`src/rtl/m_fetch_queue_if.sv`:
```
// Fetch queue bus: redirect/hold control, imem port and ID-side handshake.
// master = the queue, slave = the surrounding pipeline and memory.
interface m_fetch_queue_if #(
   parameter int AW = 11,
   parameter int DW = 32,
   parameter int CW = 3
);
   logic          w_redir;
   logic [AW-1:0] w_redir_pc;
   logic          w_hold;
   logic [AW-1:0] w_imem_addr;
   logic [DW-1:0] w_imem_dout;
   logic          w_id_valid;
   logic          w_id_ready;
   logic [DW-1:0] w_id_ir;
   logic [AW-1:0] w_id_pc;
   logic [AW-1:0] w_id_pc4;
   logic [CW-1:0] w_count;

   modport master (
      input  w_redir, w_redir_pc, w_hold,
      input  w_imem_dout, w_id_ready,
      output w_imem_addr, w_id_valid,
      output w_id_ir, w_id_pc, w_id_pc4, w_count
   );

   modport slave (
      output w_redir, w_redir_pc, w_hold,
      output w_imem_dout, w_id_ready,
      input  w_imem_addr, w_id_valid,
      input  w_id_ir, w_id_pc, w_id_pc4, w_count
   );
endinterface

```
`src/rtl/m_fetch_queue.sv`:
```
// Instruction prefetch queue: owns fetch PC, buffers imem words for ID.
// Redirect flushes queued and in-flight words and restarts fetch.
module m_fetch_queue #(
   parameter int DEPTH = 4,
   parameter int AW    = 11,
   parameter int DW    = 32
) (
   input logic           w_clk,
   input logic           w_rst,
   m_fetch_queue_if.master bus
);
   localparam int PW = $clog2(DEPTH);
   localparam int CW = $clog2(DEPTH + 1);
   localparam logic [CW:0] FULL = (CW + 1)'(DEPTH);

   logic [AW-1:0] r_fpc;
   logic [AW-1:0] r_ipc;
   logic          r_infl;
   logic [PW-1:0] r_head;
   logic [PW-1:0] r_tail;
   logic [CW-1:0] r_count;
   logic [DW-1:0] r_ir [DEPTH];
   logic [AW-1:0] r_pc [DEPTH];

   logic          w_valid;
   logic          w_deq;
   logic          w_enq;
   logic          w_issue;
   logic [AW-1:0] w_addr;
   logic [CW:0]   w_occ;

   // occupancy counts the in-flight word so the queue can never overflow
   always_comb begin
      w_valid = (r_count != '0);
      w_deq   = w_valid & bus.w_id_ready & ~bus.w_redir;
      w_enq   = r_infl & ~bus.w_redir;
      w_addr  = bus.w_redir ? bus.w_redir_pc : r_fpc;
      w_occ   = {1'b0, r_count} - (CW + 1)'(w_deq)
              + (CW + 1)'(r_infl);
      w_issue = ~bus.w_hold & (bus.w_redir | (w_occ < FULL));
   end

   always_ff @(posedge w_clk) begin
      if (w_rst) begin
         r_fpc   <= '0;
         r_ipc   <= '0;
         r_infl  <= 1'b0;
         r_head  <= '0;
         r_tail  <= '0;
         r_count <= '0;
      end else begin
         r_infl <= w_issue;
         if (w_issue) begin
            r_ipc <= w_addr;
            r_fpc <= w_addr + AW'(1);
         end else if (bus.w_redir) begin
            r_fpc <= bus.w_redir_pc;
         end
         if (bus.w_redir) begin
            r_head  <= '0;
            r_tail  <= '0;
            r_count <= '0;
         end else begin
            if (w_enq) r_tail <= r_tail + PW'(1);
            if (w_deq) r_head <= r_head + PW'(1);
            r_count <= r_count + CW'(w_enq) - CW'(w_deq);
         end
      end
   end

   always_ff @(posedge w_clk) begin
      if (!w_rst && w_enq) begin
         r_ir[r_tail] <= bus.w_imem_dout;
         r_pc[r_tail] <= r_ipc;
      end
   end

   always_comb begin
      bus.w_imem_addr = w_addr;
      bus.w_id_valid  = w_valid;
      bus.w_count     = r_count;
      bus.w_id_ir     = '0;
      bus.w_id_pc     = '0;
      bus.w_id_pc4    = '0;
      if (w_valid) begin
         bus.w_id_ir  = r_ir[r_head];
         bus.w_id_pc  = r_pc[r_head];
         bus.w_id_pc4 = r_pc[r_head] + AW'(1);
      end
   end
endmodule

```
`src/flat_wrapper.sv`:
```
// flat-port wrapper written by rule: the top's interface ports become plain ports
module m_fetch_queue_flat 
#(
   parameter int DEPTH = 4,
   parameter int AW    = 11,
   parameter int DW    = 32
)
  (w_clk, w_rst, bus_w_redir, bus_w_redir_pc, bus_w_hold, bus_w_imem_dout, bus_w_id_ready, bus_w_imem_addr, bus_w_id_valid, bus_w_id_ir, bus_w_id_pc, bus_w_id_pc4, bus_w_count);
  m_fetch_queue_if #(.AW(AW), .DW(DW), .CW((3))) bus_i ();
  input logic w_clk;
  input logic w_rst;
  input wire logic [$bits(bus_i.w_redir)-1:0] bus_w_redir;
  input wire logic [$bits(bus_i.w_redir_pc)-1:0] bus_w_redir_pc;
  input wire logic [$bits(bus_i.w_hold)-1:0] bus_w_hold;
  input wire logic [$bits(bus_i.w_imem_dout)-1:0] bus_w_imem_dout;
  input wire logic [$bits(bus_i.w_id_ready)-1:0] bus_w_id_ready;
  output wire logic [$bits(bus_i.w_imem_addr)-1:0] bus_w_imem_addr;
  output wire logic [$bits(bus_i.w_id_valid)-1:0] bus_w_id_valid;
  output wire logic [$bits(bus_i.w_id_ir)-1:0] bus_w_id_ir;
  output wire logic [$bits(bus_i.w_id_pc)-1:0] bus_w_id_pc;
  output wire logic [$bits(bus_i.w_id_pc4)-1:0] bus_w_id_pc4;
  output wire logic [$bits(bus_i.w_count)-1:0] bus_w_count;
  assign bus_i.w_redir = bus_w_redir;
  assign bus_i.w_redir_pc = bus_w_redir_pc;
  assign bus_i.w_hold = bus_w_hold;
  assign bus_i.w_imem_dout = bus_w_imem_dout;
  assign bus_i.w_id_ready = bus_w_id_ready;
  assign bus_w_imem_addr = bus_i.w_imem_addr;
  assign bus_w_id_valid = bus_i.w_id_valid;
  assign bus_w_id_ir = bus_i.w_id_ir;
  assign bus_w_id_pc = bus_i.w_id_pc;
  assign bus_w_id_pc4 = bus_i.w_id_pc4;
  assign bus_w_count = bus_i.w_count;
  m_fetch_queue #(.DEPTH(DEPTH), .AW(AW), .DW(DW)) u_core (.w_clk(w_clk), .w_rst(w_rst), .bus(bus_i));
endmodule
```
`config.mk`:
```
export PLATFORM = ihp-sg13g2
export DESIGN_NAME = m_fetch_queue_flat
export DESIGN_NICKNAME = d
export VERILOG_FILES = /design/src/rtl/m_fetch_queue_if.sv /design/src/rtl/m_fetch_queue.sv /design/src/flat_wrapper.sv
export SDC_FILE = /design/constraint.sdc
export NUM_CORES = 1
export LEC_CHECK = 0
export BUFFER_PORTS_ARGS = -buffer_cell sg13g2_buf_4
export CAP_MARGIN = 30
export CORE_AREA = 25 25 233 174
export CTS_CLUSTER_SIZE = 5
export DETAILED_ROUTE_END_ITERATION = 10
export DIE_AREA = 0 0 258 199
export PLACE_DENSITY = 0.84
export SYNTH_ARGS = -nofsm -noshare
export SYNTH_HDL_FRONTEND = slang
export SYNTH_SLANG_ARGS = --single-unit
```
`constraint.sdc`:
```
create_clock -name w_clk -period 1.35 [get_ports w_clk]
set_input_delay 0.0675 -clock w_clk [delete_from_list [all_inputs] [get_ports w_clk]]
set_output_delay 0.0675 -clock w_clk [all_outputs]
set_load 0.005 [all_outputs]
```
[Word-level counts from Yosys, hierarchy flattened]
Memories as Yosys holds them, arrays and structs flattened. A register that Yosys moved wholly into a read port is not among the register bits.
Cells that the tools add are included.
Cells by class
  $add $sub $neg: 8
  magnitude comparators: 1
  mux-type cells: 11
  bitwise operators: 7
  reduce and logical (&&, ||, !) cells: 4
Operators with widths (number)
  $mux W11: 4
  $mux W32: 1
  $add A11 B1 Y11 const B: 2
  $mux W2: 4
  $add A2 B1 Y2 const B: 2
  $add A4 B1 Y4: 1
  $and A1 B1 Y1: 4
  $lt A4 B3 Y1 const B: 1
  $sub A3 B1 Y4: 1
  $add A3 B1 Y3: 1
  $reduce_bool A3 Y1: 1
  $sub A3 B1 Y3: 1
  $mux W1: 2
  $not A1 Y1: 2
  $reduce_or A2 Y1: 1
  $logic_and A1 B1 Y1: 1
  $logic_not A1 Y1: 1
  $or A1 B1 Y1: 1
Word-level totals
  flip-flop bits (word level): 30
  RAM bits: 172
  input bits: 48
  output and inout bits: 69
  logic and storage cells: 39
  memories kept: 2
Memories
  u_core.r_ir: words 4, bits a word 32, read ports 1, clocked after Yosys merged registers in 1, write ports 1, RTL line m_fetch_queue.sv:22  | logic [DW-1:0] r_ir [DEPTH];
  u_core.r_pc: words 4, bits a word 11, read ports 1, clocked after Yosys merged registers in 1, write ports 1, RTL line m_fetch_queue.sv:23  | logic [AW-1:0] r_pc [DEPTH];

[Depth between registers and ports, before layout]
Gate-level depths: netlist of run 1.
  depth after elaboration: 9
  mapped depth: 10
  mapped depth without buffers: 6

[Least setup slack after synthesis of run 1]
No wires, ideal clock.
  path type: register -> output
  from: register with a tool-made name
  to: output port bus_w_id_pc4[7]
  arrival time: 1134 ps
  data required time: 1283 ps
  setup slack: 149 ps
  stages on the path, launching flop included: 8
  cells stage by stage: dfrbpq_1 > buf_16 > mux4_1 > and4_2 > and2_2 > nand3_1 > nor3_1 > a21o_1
RTL lines
  to (decl): RTL line flat_wrapper.sv:21  | output wire logic [$bits(bus_i.w_id_pc4)-1:0] bus_w_id_pc4;

==> qor.yml, run 1 <==
placed_cells_incl_taps: 1044
multiInputGateArea_sq_um: 6875
clock_path_buffers: 3
seq_area_sq_um: 9999
worst-endpoint-arrival_ns: 1.56
worstPathMaxFanout: 8
global_route_wire_length_before_repair_microns: 52110
max_freq_mhz: 615.6
final_area_sq_um: 24150
violations: "negative setup slack"
fin_skew_ns: 0.007216
post_route_drc: 0
dominantRegCellSynth: "sg13g2_dfrbpq_1"
final-max-slew-violation-count: 0
hpwl_microns: 24200
crit_path_start_kind: "flip-flop"
yosys-top-cells-count: "sg13g2_dfrbpq_1, sg13g2_mux2_1, sg13g2_and2_1"
cellPowerDensity_nw_per_um2: 745.3
cts.root.buffer_cell: "sg13g2_buf_8"
global_route_metal4_utilization: 0.0005980
slew_headroom: 0.8918
drt_pre_antenna_iters: 4
ff2ff_setup_slack_ns: 0.12
synth_largest_area_cell: "sg13g2_dfrbpq_1"
cts-htree-levels: 3
buffer_ports.inserted: 116
grt_pass1_vias: 7064
cts_tree: "built"
hold_viol_final: 0
final.setup.worst_slack_ns: -0.2744
avgSynthCellArea_sq_um: 25.46
grt_start_max_net_pins: 9
vias: 6425
run_status: "complete, but fails checks"
avgViaCountPerCell: 5.621
nNetsFinal: 1185
netlist_area_sq_um: 17390
die-height_microns: 199
setup_violations: 19
pin_count: 117
global_route.peak_usage_layer: "Metal2"
min_period_ns: 1.624
floorplan.initialDensity: 0.5689
cts.clk_slew.worst_paths_ns: 0.02
drt.antenna.violating_nets: 0
max_cap_violations: 0
area_growth_syn_to_layout_pct: 38.86
drt-wirelength-per-cell_microns: 29.84
p_switching_uw: 2847
layout_worst_path_cycle_share: 1.203
floorplan.core_area_sq_um: 30570
wirelength_microns: 34110
weighted_congestion_reported_at_the_end_of_routability_driven_placement: 0.5234
fin_worst_hold_slack_ns: 0.07528
max-vdd-ir-drop_uv: 13640
synth.ff_latch_count: 204
top_area_cells_in_the_synthesized_netlist: "sg13g2_dfrbpq_1, sg13g2_mux2_1, sg13g2_mux4_1"
utilization: 0.7899
insertion_delay_ns: 0.31
cts-buffers-inserted: 50
yosysUniqueCellTypes: 36
grt_antenna_before_repair: 0
synth.yosys.warnings: 1
total_leakage_power_uw: 0.6400
total_die_area_sq_um: 51340
grt.total_usage: 0.08822
overflow: 0
combPwrFrac: 0.067
rsz0062_at_grt: "yes"
drt-initial-drc-count: 292
power.share.switching: 0.1582
fraction_of_the_yosys_area_taken_by_sequential_cells: 0.5747
clock-sinks: 204
metal2_usage: 0.2277
worst_slew_pin_slew_ns: 0.2712
ant_diodes: 0
synth_most_common_cell: "sg13g2_dfrbpq_1"
floorplan.tapcells: 0
placedInstanceArea_sq_um: 20890
sequential_power_share: 0.499
critPathRequiredTime_ns: 1.28
crit_path_end_kind: "output pin"
drive_above_1_share: 0.2170
drv_fanout: 0
final_cell_count_no_fill: 1143
die_width_microns: 258
post_synthesis_instance_total: 683
cell_internal_pwr_uw: 15150
synth_largest_type_area_fraction: 0.5747
globalRoutemetal3Util: 0.1345
std_cell_rows: 39
timing.setup.critical_path_class: "reg -> out"
part_of_the_total_power_dissipated_in_the_clock_network: 0.434
timing.hold.worst.class: "in -> reg"
num-fill-cells: 1055
==> critical path: stages (launching register included) <==
cell and delay, ns:
sg13g2_dfrbpq_2 0.19, sg13g2_buf_8 0.09, sg13g2_mux4_1 0.22, sg13g2_and4_2 0.21, sg13g2_and2_2 0.13, sg13g2_nand3_1 0.12, sg13g2_buf_1 0.10, sg13g2_a21o_1 0.12
sg13g2_buf_4 0.08
==> through the flow <==
stage / power, uW / TNS, ns / setup WS, ns
detailed placement: 10110 / -0.004206 / -0.002682
global placement: 10080 / 0 / 0.06582
finish: 18000 / -2.061 / -0.2744
CTS: 17970 / -2.393 / -0.2711
global route: 18430 / -4.461 / -0.3505
floorplan: 9692 / 0 / 0.1489
==> placed cells by master, fill, tap and decap left out, types with 2 or more instances in the layout <==
master | Yosys | routed
sg13g2_a21o_1 | 2 | 2
sg13g2_a21oi_1 | 8 | 8
sg13g2_and2_1 | 46 | 45
sg13g2_and2_2 | 1 | 2
sg13g2_and4_1 | 2 | 2
sg13g2_buf_1 | 22 | 49
sg13g2_buf_16 | 1 | 48
sg13g2_buf_2 | 21 | 22
sg13g2_buf_4 | 3 | 131
sg13g2_buf_8 | 5 | 25
sg13g2_dfrbpq_1 | 204 | 201
sg13g2_dfrbpq_2 | 0 | 3
sg13g2_dlygate4sd3_1 | 0 | 33
sg13g2_inv_1 | 4 | 4
sg13g2_mux2_1 | 182 | 182
sg13g2_mux4_1 | 43 | 43
sg13g2_nand2_1 | 15 | 13
sg13g2_nand2_2 | 0 | 2
sg13g2_nand2b_1 | 5 | 5
sg13g2_nand3_1 | 6 | 6
sg13g2_nand3b_1 | 2 | 2
sg13g2_nand4_1 | 3 | 3
sg13g2_nor2_1 | 44 | 42
sg13g2_nor2_2 | 1 | 3
sg13g2_nor2b_1 | 4 | 3
sg13g2_nor2b_2 | 1 | 2
sg13g2_nor3_1 | 21 | 18
sg13g2_nor3_2 | 0 | 3
sg13g2_nor4_1 | 4 | 2
sg13g2_nor4_2 | 1 | 3
sg13g2_o21ai_1 | 4 | 4
sg13g2_or2_1 | 2 | 2
sg13g2_tiehi | 1 | 204
sg13g2_xnor2_1 | 13 | 13
sg13g2_xor2_1 | 7 | 7
==> area by class of cell <==
class                   instances  area share
multi-input cells             422      0.2847
tie cells                     204     0.06132
flip-flops and latches        204      0.4141
clock buffers                  57     0.09896
repair buffers                251      0.1397
inverters                       4   0.0009769
clock inverters                 1   0.0002254
==> routing by layer <==
layer,wire length [microns],part of all wire,vias to the layer above
Metal2,19450,0.57,2964
Metal3,14150,0.41,94
Metal5,0,0,-
Metal1,-,-,3367
Metal4,513,0.015,0
==> kinds of logic after synthesis <==
family	count (synthesis)	share of synthesized area
compound gates	16	0.009180
other cells	1	0.0004174
xor+xnor	20	0.01669
flops	204	0.5747
simple gates	161	0.08159
buf+inv	56	0.03328
mux	225	0.2841
==> power by group through the flow <==
stage	logic, uW	registers [uW]	clock network (uW)
floorplan	735	8960	0
detailed placement	1080	9040	0
CTS	1160	8990	7820
finish	1200	8990	7810
global placement	1050	9030	0
global route	1300	9020	8110
==> registers in the layout, summed over array words and instances (netlist names), named ones only <==
register,cells
u_core.r_ir,128
u_core.r_head,2
u_core.r_tail,2
u_core.bus.w_count,3
u_core.r_ipc,11
u_core.r_infl,1
u_core.r_pc,44
u_core.r_fpc,11
==> timing repair <==
item	in CTS	in global routing
setup buffers	6	5
hold buffers	33	0
pin swaps	5	4
gates resized for setup	37	20
endpoints found under the setup margin	51	94
hold endpoints to repair	131	0
==> worst paths after layout <==
path,to,startpoint,cells after the start
setup / recovery,bus_w_id_pc4[7],flip-flop,8
hold / removal,u_core.bus.w_count[2],bus_w_id_ready,4
setup reg to reg,u_core.r_ipc[4],u_core.bus.w_count[0],7
hold reg to reg,u_core.r_ir[1][24],u_core.r_ir[1][24],1
Note: power is estimated with default switching activity, not from simulation.
==> run 2, diff against run 1 <==
--- a/config.mk
+++ b/config.mk
@@ -7,11 +7,12 @@
 export LEC_CHECK = 0
 export BUFFER_PORTS_ARGS = -buffer_cell sg13g2_buf_4
 export CAP_MARGIN = 30
-export CORE_AREA = 25 25 233 174
+export CORE_AREA = 25 25 261 194
+export CTS_CLUSTER_DIAMETER = 200
 export CTS_CLUSTER_SIZE = 5
 export DETAILED_ROUTE_END_ITERATION = 10
-export DIE_AREA = 0 0 258 199
-export PLACE_DENSITY = 0.84
+export DIE_AREA = 0 0 286 219
+export PLACE_DENSITY = 0.67
 export SYNTH_ARGS = -nofsm -noshare
 export SYNTH_HDL_FRONTEND = slang
 export SYNTH_SLANG_ARGS = --single-unit
==> run 2 against run 1 <==
The run still ends with negative setup slack unresolved. Global-route usage shrank 2.0 points. Final area rose by 0.68%. Die area is 22% higher. Hold slack got worse by 0.016 ns. Critical path depth grew 1. Maximum frequency is 1.1% lower. Power increased by 0.11%. Utilization down 17 points. Worst setup slack got worse by 0.018 ns. Wire length is 4.4% lower. Critical path type unchanged. Largest power group unchanged. Highest routed layer unchanged.
==> qor.yml, run 2 (synthesis gave the netlist of run 1 again) <==
run_status: "complete, but fails checks"
violations: "negative setup slack"
insertion_delay_ns: 0.31
drt-initial-drc-count: 165
overflow: 0
slowest_delay_ns: 0.21
cellPowerDensity_nw_per_um2: 741.1
max_cap_violations: 0
metal4RoutedLength_microns: 45
drt.antenna.violating_nets: 0
grt_pass1_vias: 6908
critPathRequiredTime_ns: 1.28
floorplan.core_area_sq_um: 39120
grt_antenna_before_repair: 0
worst_r2r_path_depth: 8
hold_viol_final: 0
drt_pre_antenna_iters: 4
drv_fanout: 0
min_period_ns: 1.643
post_route_drc: 0
worst_hold_path.endpoint: "u_core.r_head[0]"
final_area_sq_um: 24310
weighted_congestion_reported_at_the_end_of_routability_driven_placement: 0.5154
cts-htree-levels: 3
worst_hold_path_cells: 4
top_regs: "u_core.r_ir: 128 flops, u_core.r_pc: 44 flops"
grt.total_usage: 0.06846
drive_above_1_share: 0.2257
worst-endpoint-arrival_ns: 1.58
buffer_ports.inserted: 116
layout.cells.most_common_list: "sg13g2_tiehi, sg13g2_dfrbpq_1, sg13g2_mux2_1"
cts.clk_slew.worst_paths_ns: 0.02
critPathTopFamily: "simple AND/OR/NAND/NOR gates"
worstPathMaxFanout: 8
floorplan.tapcells: 0
most_common_library_cell_in_the_layout_ignoring_fill_and_taps: "sg13g2_tiehi"
metal3_wirelength_microns: 14960
critical_path.reg2reg.startpoint: "u_core.bus.w_count[0]"
wirelength_metal2_microns: 17610
cp_buf_inv_count: 3
worstHoldStart: "bus_w_id_ready"
worst_slew_pin_slew_ns: 0.4144
layout_worst_path_cycle_share: 1.217
avgViaCountPerCell: 5.327
crit_path_end_kind: "output pin"
dp_worst_setup_slack_ns: -0.07060
pin_count: 117
critical_path.most_common_cell: "sg13g2_buf_16"
placedInstanceArea_sq_um: 20820
registers.top_by_ff_count: "u_core.r_ir"
std_cell_rows: 44
total_die_area_sq_um: 62630
final.setup.worst_slack_ns: -0.2925
die-height_microns: 219
cts.root.buffer_cell: "sg13g2_buf_8"
die_width_microns: 286
cts_tree: "built"
vias: 6089
max-vdd-ir-drop_uv: 6825
wirelength_microns: 32620
hpwl_microns: 24010
grt_start_max_net_pins: 9
clock_path_buffers: 3
max_freq_mhz: 608.8
floorplan.initialDensity: 0.4445
final-max-slew-violation-count: 0
ant_diodes: 0
worstReg2RegEnd: "u_core.r_ipc[3]"
nNetsFinal: 1185
cts-buffers-inserted: 50
flip_flop_count_of_the_largest_register_all_copies_and_words_added: 128
timing.setup.critical_path_class: "reg -> out"
timing.hold.worst.class: "in -> reg"
global_route_wire_length_before_repair_microns: 50130
clock-sinks: 204
area_growth_syn_to_layout_pct: 39.81
timing.critical_path.slowest_stage_cell: "sg13g2_mux4_1"
setup_violations: 45
fin_skew_ns: 0.009718
worstPathCellList: "buf_16 -> buf_16 -> mux4_1 -> and4_1 -> and2_2 -> nand3_1 -> xor2_1 -> nor2_1 -> buf_4"
total_leakage_power_uw: 1.144
drt-wirelength-per-cell_microns: 28.53
slew_headroom: 0.8347
rsz0062_at_grt: "yes"
ff2ff_setup_slack_ns: 0.14
crit_path_start_kind: "flip-flop"
## run 2: worst reg2reg max path, stage by stage (launching register included)
cell and delay (ns):
sg13g2_dfrbpq_2 0.22, sg13g2_nor2b_2 0.15, sg13g2_nand2_1 0.09, sg13g2_a21oi_2 0.11, sg13g2_buf_8 0.11, sg13g2_or2_1 0.09
sg13g2_buf_2 0.12, sg13g2_nor2_1 0.05, sg13g2_nor3_1 0.11
## run 2: layout make-up
| type | instances | area, sq um |
|---|---|---|
| fillers | 1837 | 14810 |
| flip-flops and latches | 204 | 10000 |
| multi-input cells | 422 | 6878 |
| repair buffers | 251 | 3534 |
| clock buffers | 57 | 2390 |
| tie cells | 204 | 1481 |
| inverters | 4 | 21.77 |
| clock inverters | 1 | 5.443 |
## run 2: repair_timing
item                                    CTS  global route
endpoints found under the hold margin   130             0
gates resized for setup                  26            47
endpoints found under the setup margin   52            83
setup buffers                             7            16
hold buffers                             33             0
pin swaps                                 4            14
## run 2: worst max-delay path by stage
stage / start / endpoint / slack, ns / cells past startpoint
finish: flip-flop / bus_w_id_pc4[10] / -0.29 / 9
global route: flip-flop / bus_w_id_pc4[10] / -0.39 / 9
detailed placement: flip-flop / bus_w_id_ir[31] / -0.07 / 6
floorplan: flip-flop / bus_w_id_pc4[7] / 0.15 / 7
global placement: flip-flop / bus_w_id_ir[31] / -0.02 / 6
CTS: flip-flop / bus_w_id_pc4[10] / -0.31 / 9
## run 2: power by group
part	internal (uW)	total, uW	switching (uW)
logic	756	1200	444
clock network	5610	7850	2230
registers	8800	8970	171
## run 2: metrics by stage
| stage | hold slack (ns) | total power (uW) | TNS [ns] | cells | utilization |
|---|---|---|---|---|---|
| floorplan | 0.1967 | 9692 | 0 | 886 | - |
| global placement | 0.2404 | 10090 | -0.1555 | 1035 | 0.5322 |
| detailed placement | 0.2425 | 10100 | -0.7177 | 1035 | 0.5322 |
| CTS | 0.03631 | 18040 | -6.392 | 1131 | 0.6105 |
| global route | 0.04406 | 18450 | -8.704 | 1143 | 0.6215 |
| finish | 0.05882 | 18020 | -4.291 | 1143 | 0.6215 |
## run 2: layer usage
| layer | part of all wire | global-route usage | vias to the layer above |
|---|---|---|---|
| Metal5 | 0 | 0 | - |
| Metal3 | 0.46 | 0.1184 | 12 |
| Metal1 | - | - | 3366 |
| Metal4 | 0.0014 | 0 | 0 |
| Metal2 | 0.54 | 0.1591 | 2711 |
==> run 3, diff against run 2 <==
--- a/config.mk
+++ b/config.mk
@@ -13,6 +13,7 @@
 export DETAILED_ROUTE_END_ITERATION = 10
 export DIE_AREA = 0 0 286 219
 export PLACE_DENSITY = 0.67
+export RECOVER_POWER = 25
 export SYNTH_ARGS = -nofsm -noshare
 export SYNTH_HDL_FRONTEND = slang
 export SYNTH_SLANG_ARGS = --single-unit
==> run 3 against run 2 <==
The run still ends with negative setup slack unresolved. Via count is 0.62% higher. Sequential share of layout area up 0.11 points. Power fell by 0.10%. Flip-flop and latch count unchanged.
==> qor.yml, run 3 (synthesis gave the netlist of run 1 again) <==
worst-endpoint-arrival_ns: 1.58
global_route_wire_length_before_repair_microns: 50130
total_leakage_power_uw: 1.144
fin_worst_hold_slack_ns: 0.05883
critical_path.most_common_cell: "sg13g2_buf_16"
flip_flop_count_of_the_largest_register_all_copies_and_words_added: 128
total_die_area_sq_um: 62630
fin_skew_ns: 0.008981
crit_path_start_kind: "flip-flop"
cellPowerDensity_nw_per_um2: 742.7
registers.top_by_ff_count: "u_core.r_ir"
sequential_power_share: 0.498
top_regs: "u_core.r_ir: 128 flops, u_core.r_pc: 44 flops"
worst_slew_pin_slew_ns: 0.4148
slew_headroom: 0.8346
die_width_microns: 286
placed_cells_incl_taps: 1035
std_cell_rows: 44
buffer_ports.inserted: 116
clock_path_buffers: 3
setup_violations: 85
setup-tns-final_ns: -6.479
insertion_delay_ns: 0.31
max_cap_violations: 0
vias: 6127
drt.antenna.violating_nets: 0
final-max-slew-violation-count: 0
post_route_drc: 0
grt.total_usage: 0.06846
weighted_congestion_reported_at_the_end_of_routability_driven_placement: 0.5154
cell_internal_pwr_uw: 15160
max_freq_mhz: 607.3
min_period_ns: 1.647
clock-sinks: 204
p_switching_uw: 2840
grt_antenna_before_repair: 0
cts-buffers-inserted: 50
drt-initial-drc-count: 160
cts-htree-levels: 3
hpwl_microns: 24010
power.share.switching: 0.1578
pin_count: 117
cts.root.buffer_cell: "sg13g2_buf_8"
grt_start_max_net_pins: 9
drv_fanout: 0
avgViaCountPerCell: 5.360
die-height_microns: 219
rsz0062_at_grt: "yes"
grt_pass1_vias: 6908
final_cell_count_no_fill: 1143
max-vdd-ir-drop_uv: 6826
cts.clk_slew.worst_paths_ns: 0.02
seq_area_sq_um: 9997
floorplan.tapcells: 0
nNetsFinal: 1185
overflow: 0
drt_pre_antenna_iters: 4
utilization: 0.6195
violations: "negative setup slack"
final.setup.worst_slack_ns: -0.2966
cts_tree: "built"
layout_worst_path_cycle_share: 1.220
num-fill-cells: 1846
critPathRequiredTime_ns: 1.28
timing.hold.worst.class: "in -> reg"
most_common_library_cell_in_the_layout_ignoring_fill_and_taps: "sg13g2_tiehi"
combPwrFrac: 0.066
crit_path_end_kind: "output pin"
area_growth_syn_to_layout_pct: 39.37
worstPathMaxFanout: 8
wirelength_microns: 32630
floorplan.core_area_sq_um: 39120
ant_diodes: 0
worstPathCellList: "buf_16 -> buf_16 -> mux4_1 -> and4_1 -> and2_2 -> nand3_1 -> xor2_1 -> nor2_1 -> buf_4"
floorplan.initialDensity: 0.4445
layout.cells.most_common_list: "sg13g2_tiehi, sg13g2_dfrbpq_1, sg13g2_mux2_1"
multiInputGateArea_sq_um: 6871
drive_above_1_share: 0.2056
timing.setup.critical_path_class: "reg -> out"
hold_viol_final: 0
drt-wirelength-per-cell_microns: 28.55
slowest_delay_ns: 0.21
part_of_the_total_power_dissipated_in_the_clock_network: 0.436
timing.critical_path.slowest_stage_cell: "sg13g2_mux4_1"
run_status: "complete, but fails checks"
-- run 3: area by class of cell --
cell class | instances | share of cell area
Sequential cell | 204 | 0.4125
Multi-Input combinational cell | 422 | 0.2835
Timing Repair Buffer | 251 | 0.1431
Clock buffer | 57 | 0.09860
Tie cell | 204 | 0.06109
Inverter | 4 | 0.0008984
Clock inverter | 1 | 0.0002246
-- run 3: metrics by stage --
step           power [uW]  worst slack (ns)  instance area [sq um]
2_1_floorplan        9692            0.1489                  18860
3_5_place_dp        10100          -0.07060                  20820
3_3_place_gp        10090          -0.02317                  20820
6_report            18000           -0.2966                  24230
5_1_grt             18440           -0.3921                  24230
4_1_cts             18040           -0.3149                  23880
-- run 3: timing repair --
| action | 4_1_cts | 5_1_grt |
|---|---|---|
| setup endpoints to repair | 52 | 83 |
| pin swaps | 4 | 14 |
| gates resized for setup | 26 | 47 |
| endpoints found under the hold margin | 130 | 0 |
| hold buffers | 33 | 0 |
| setup buffers | 7 | 16 |
-- run 3: power groups by stage --
stage	sequential [uW]	clock [uW]	combinational, uW
3_5_place_dp	9030	0	1070
3_3_place_gp	9030	0	1060
2_1_floorplan	8960	0	735
6_report	8970	7840	1190
5_1_grt	9000	8140	1300
4_1_cts	8970	7900	1160
-- run 3: final timing paths --
path	startpoint	end	slack, ns	depth (start not counted)
setup reg to reg	u_core.bus.w_count[0]	u_core.r_ipc[3]	0.10	8
setup / recovery	flip-flop	bus_w_id_pc4[10]	-0.30	9
hold / removal	bus_w_id_ready	u_core.bus.w_count[2]	0.06	4
hold reg to reg	u_core.r_ir[3][9]	u_core.r_ir[3][9]	0.31	1
-- run 3: routing by layer --
layer   global-route usage  share of wire  routed length (microns)
Metal2              0.1591           0.54                    17520
Metal3              0.1184           0.46                    15010
Metal4                   0         0.0032                      105
Metal5                   0              0                        0
-- run 3: worst max-delay path, delay by kind of cell (launching register included) --
| kind | cells | cell delay, ns |
|---|---|---|
| simple gates | 4 | 0.47 |
| xor+xnor | 1 | 0.12 |
| mux | 1 | 0.21 |
| flops | 1 | 0.20 |
| buf+inv | 3 | 0.26 |
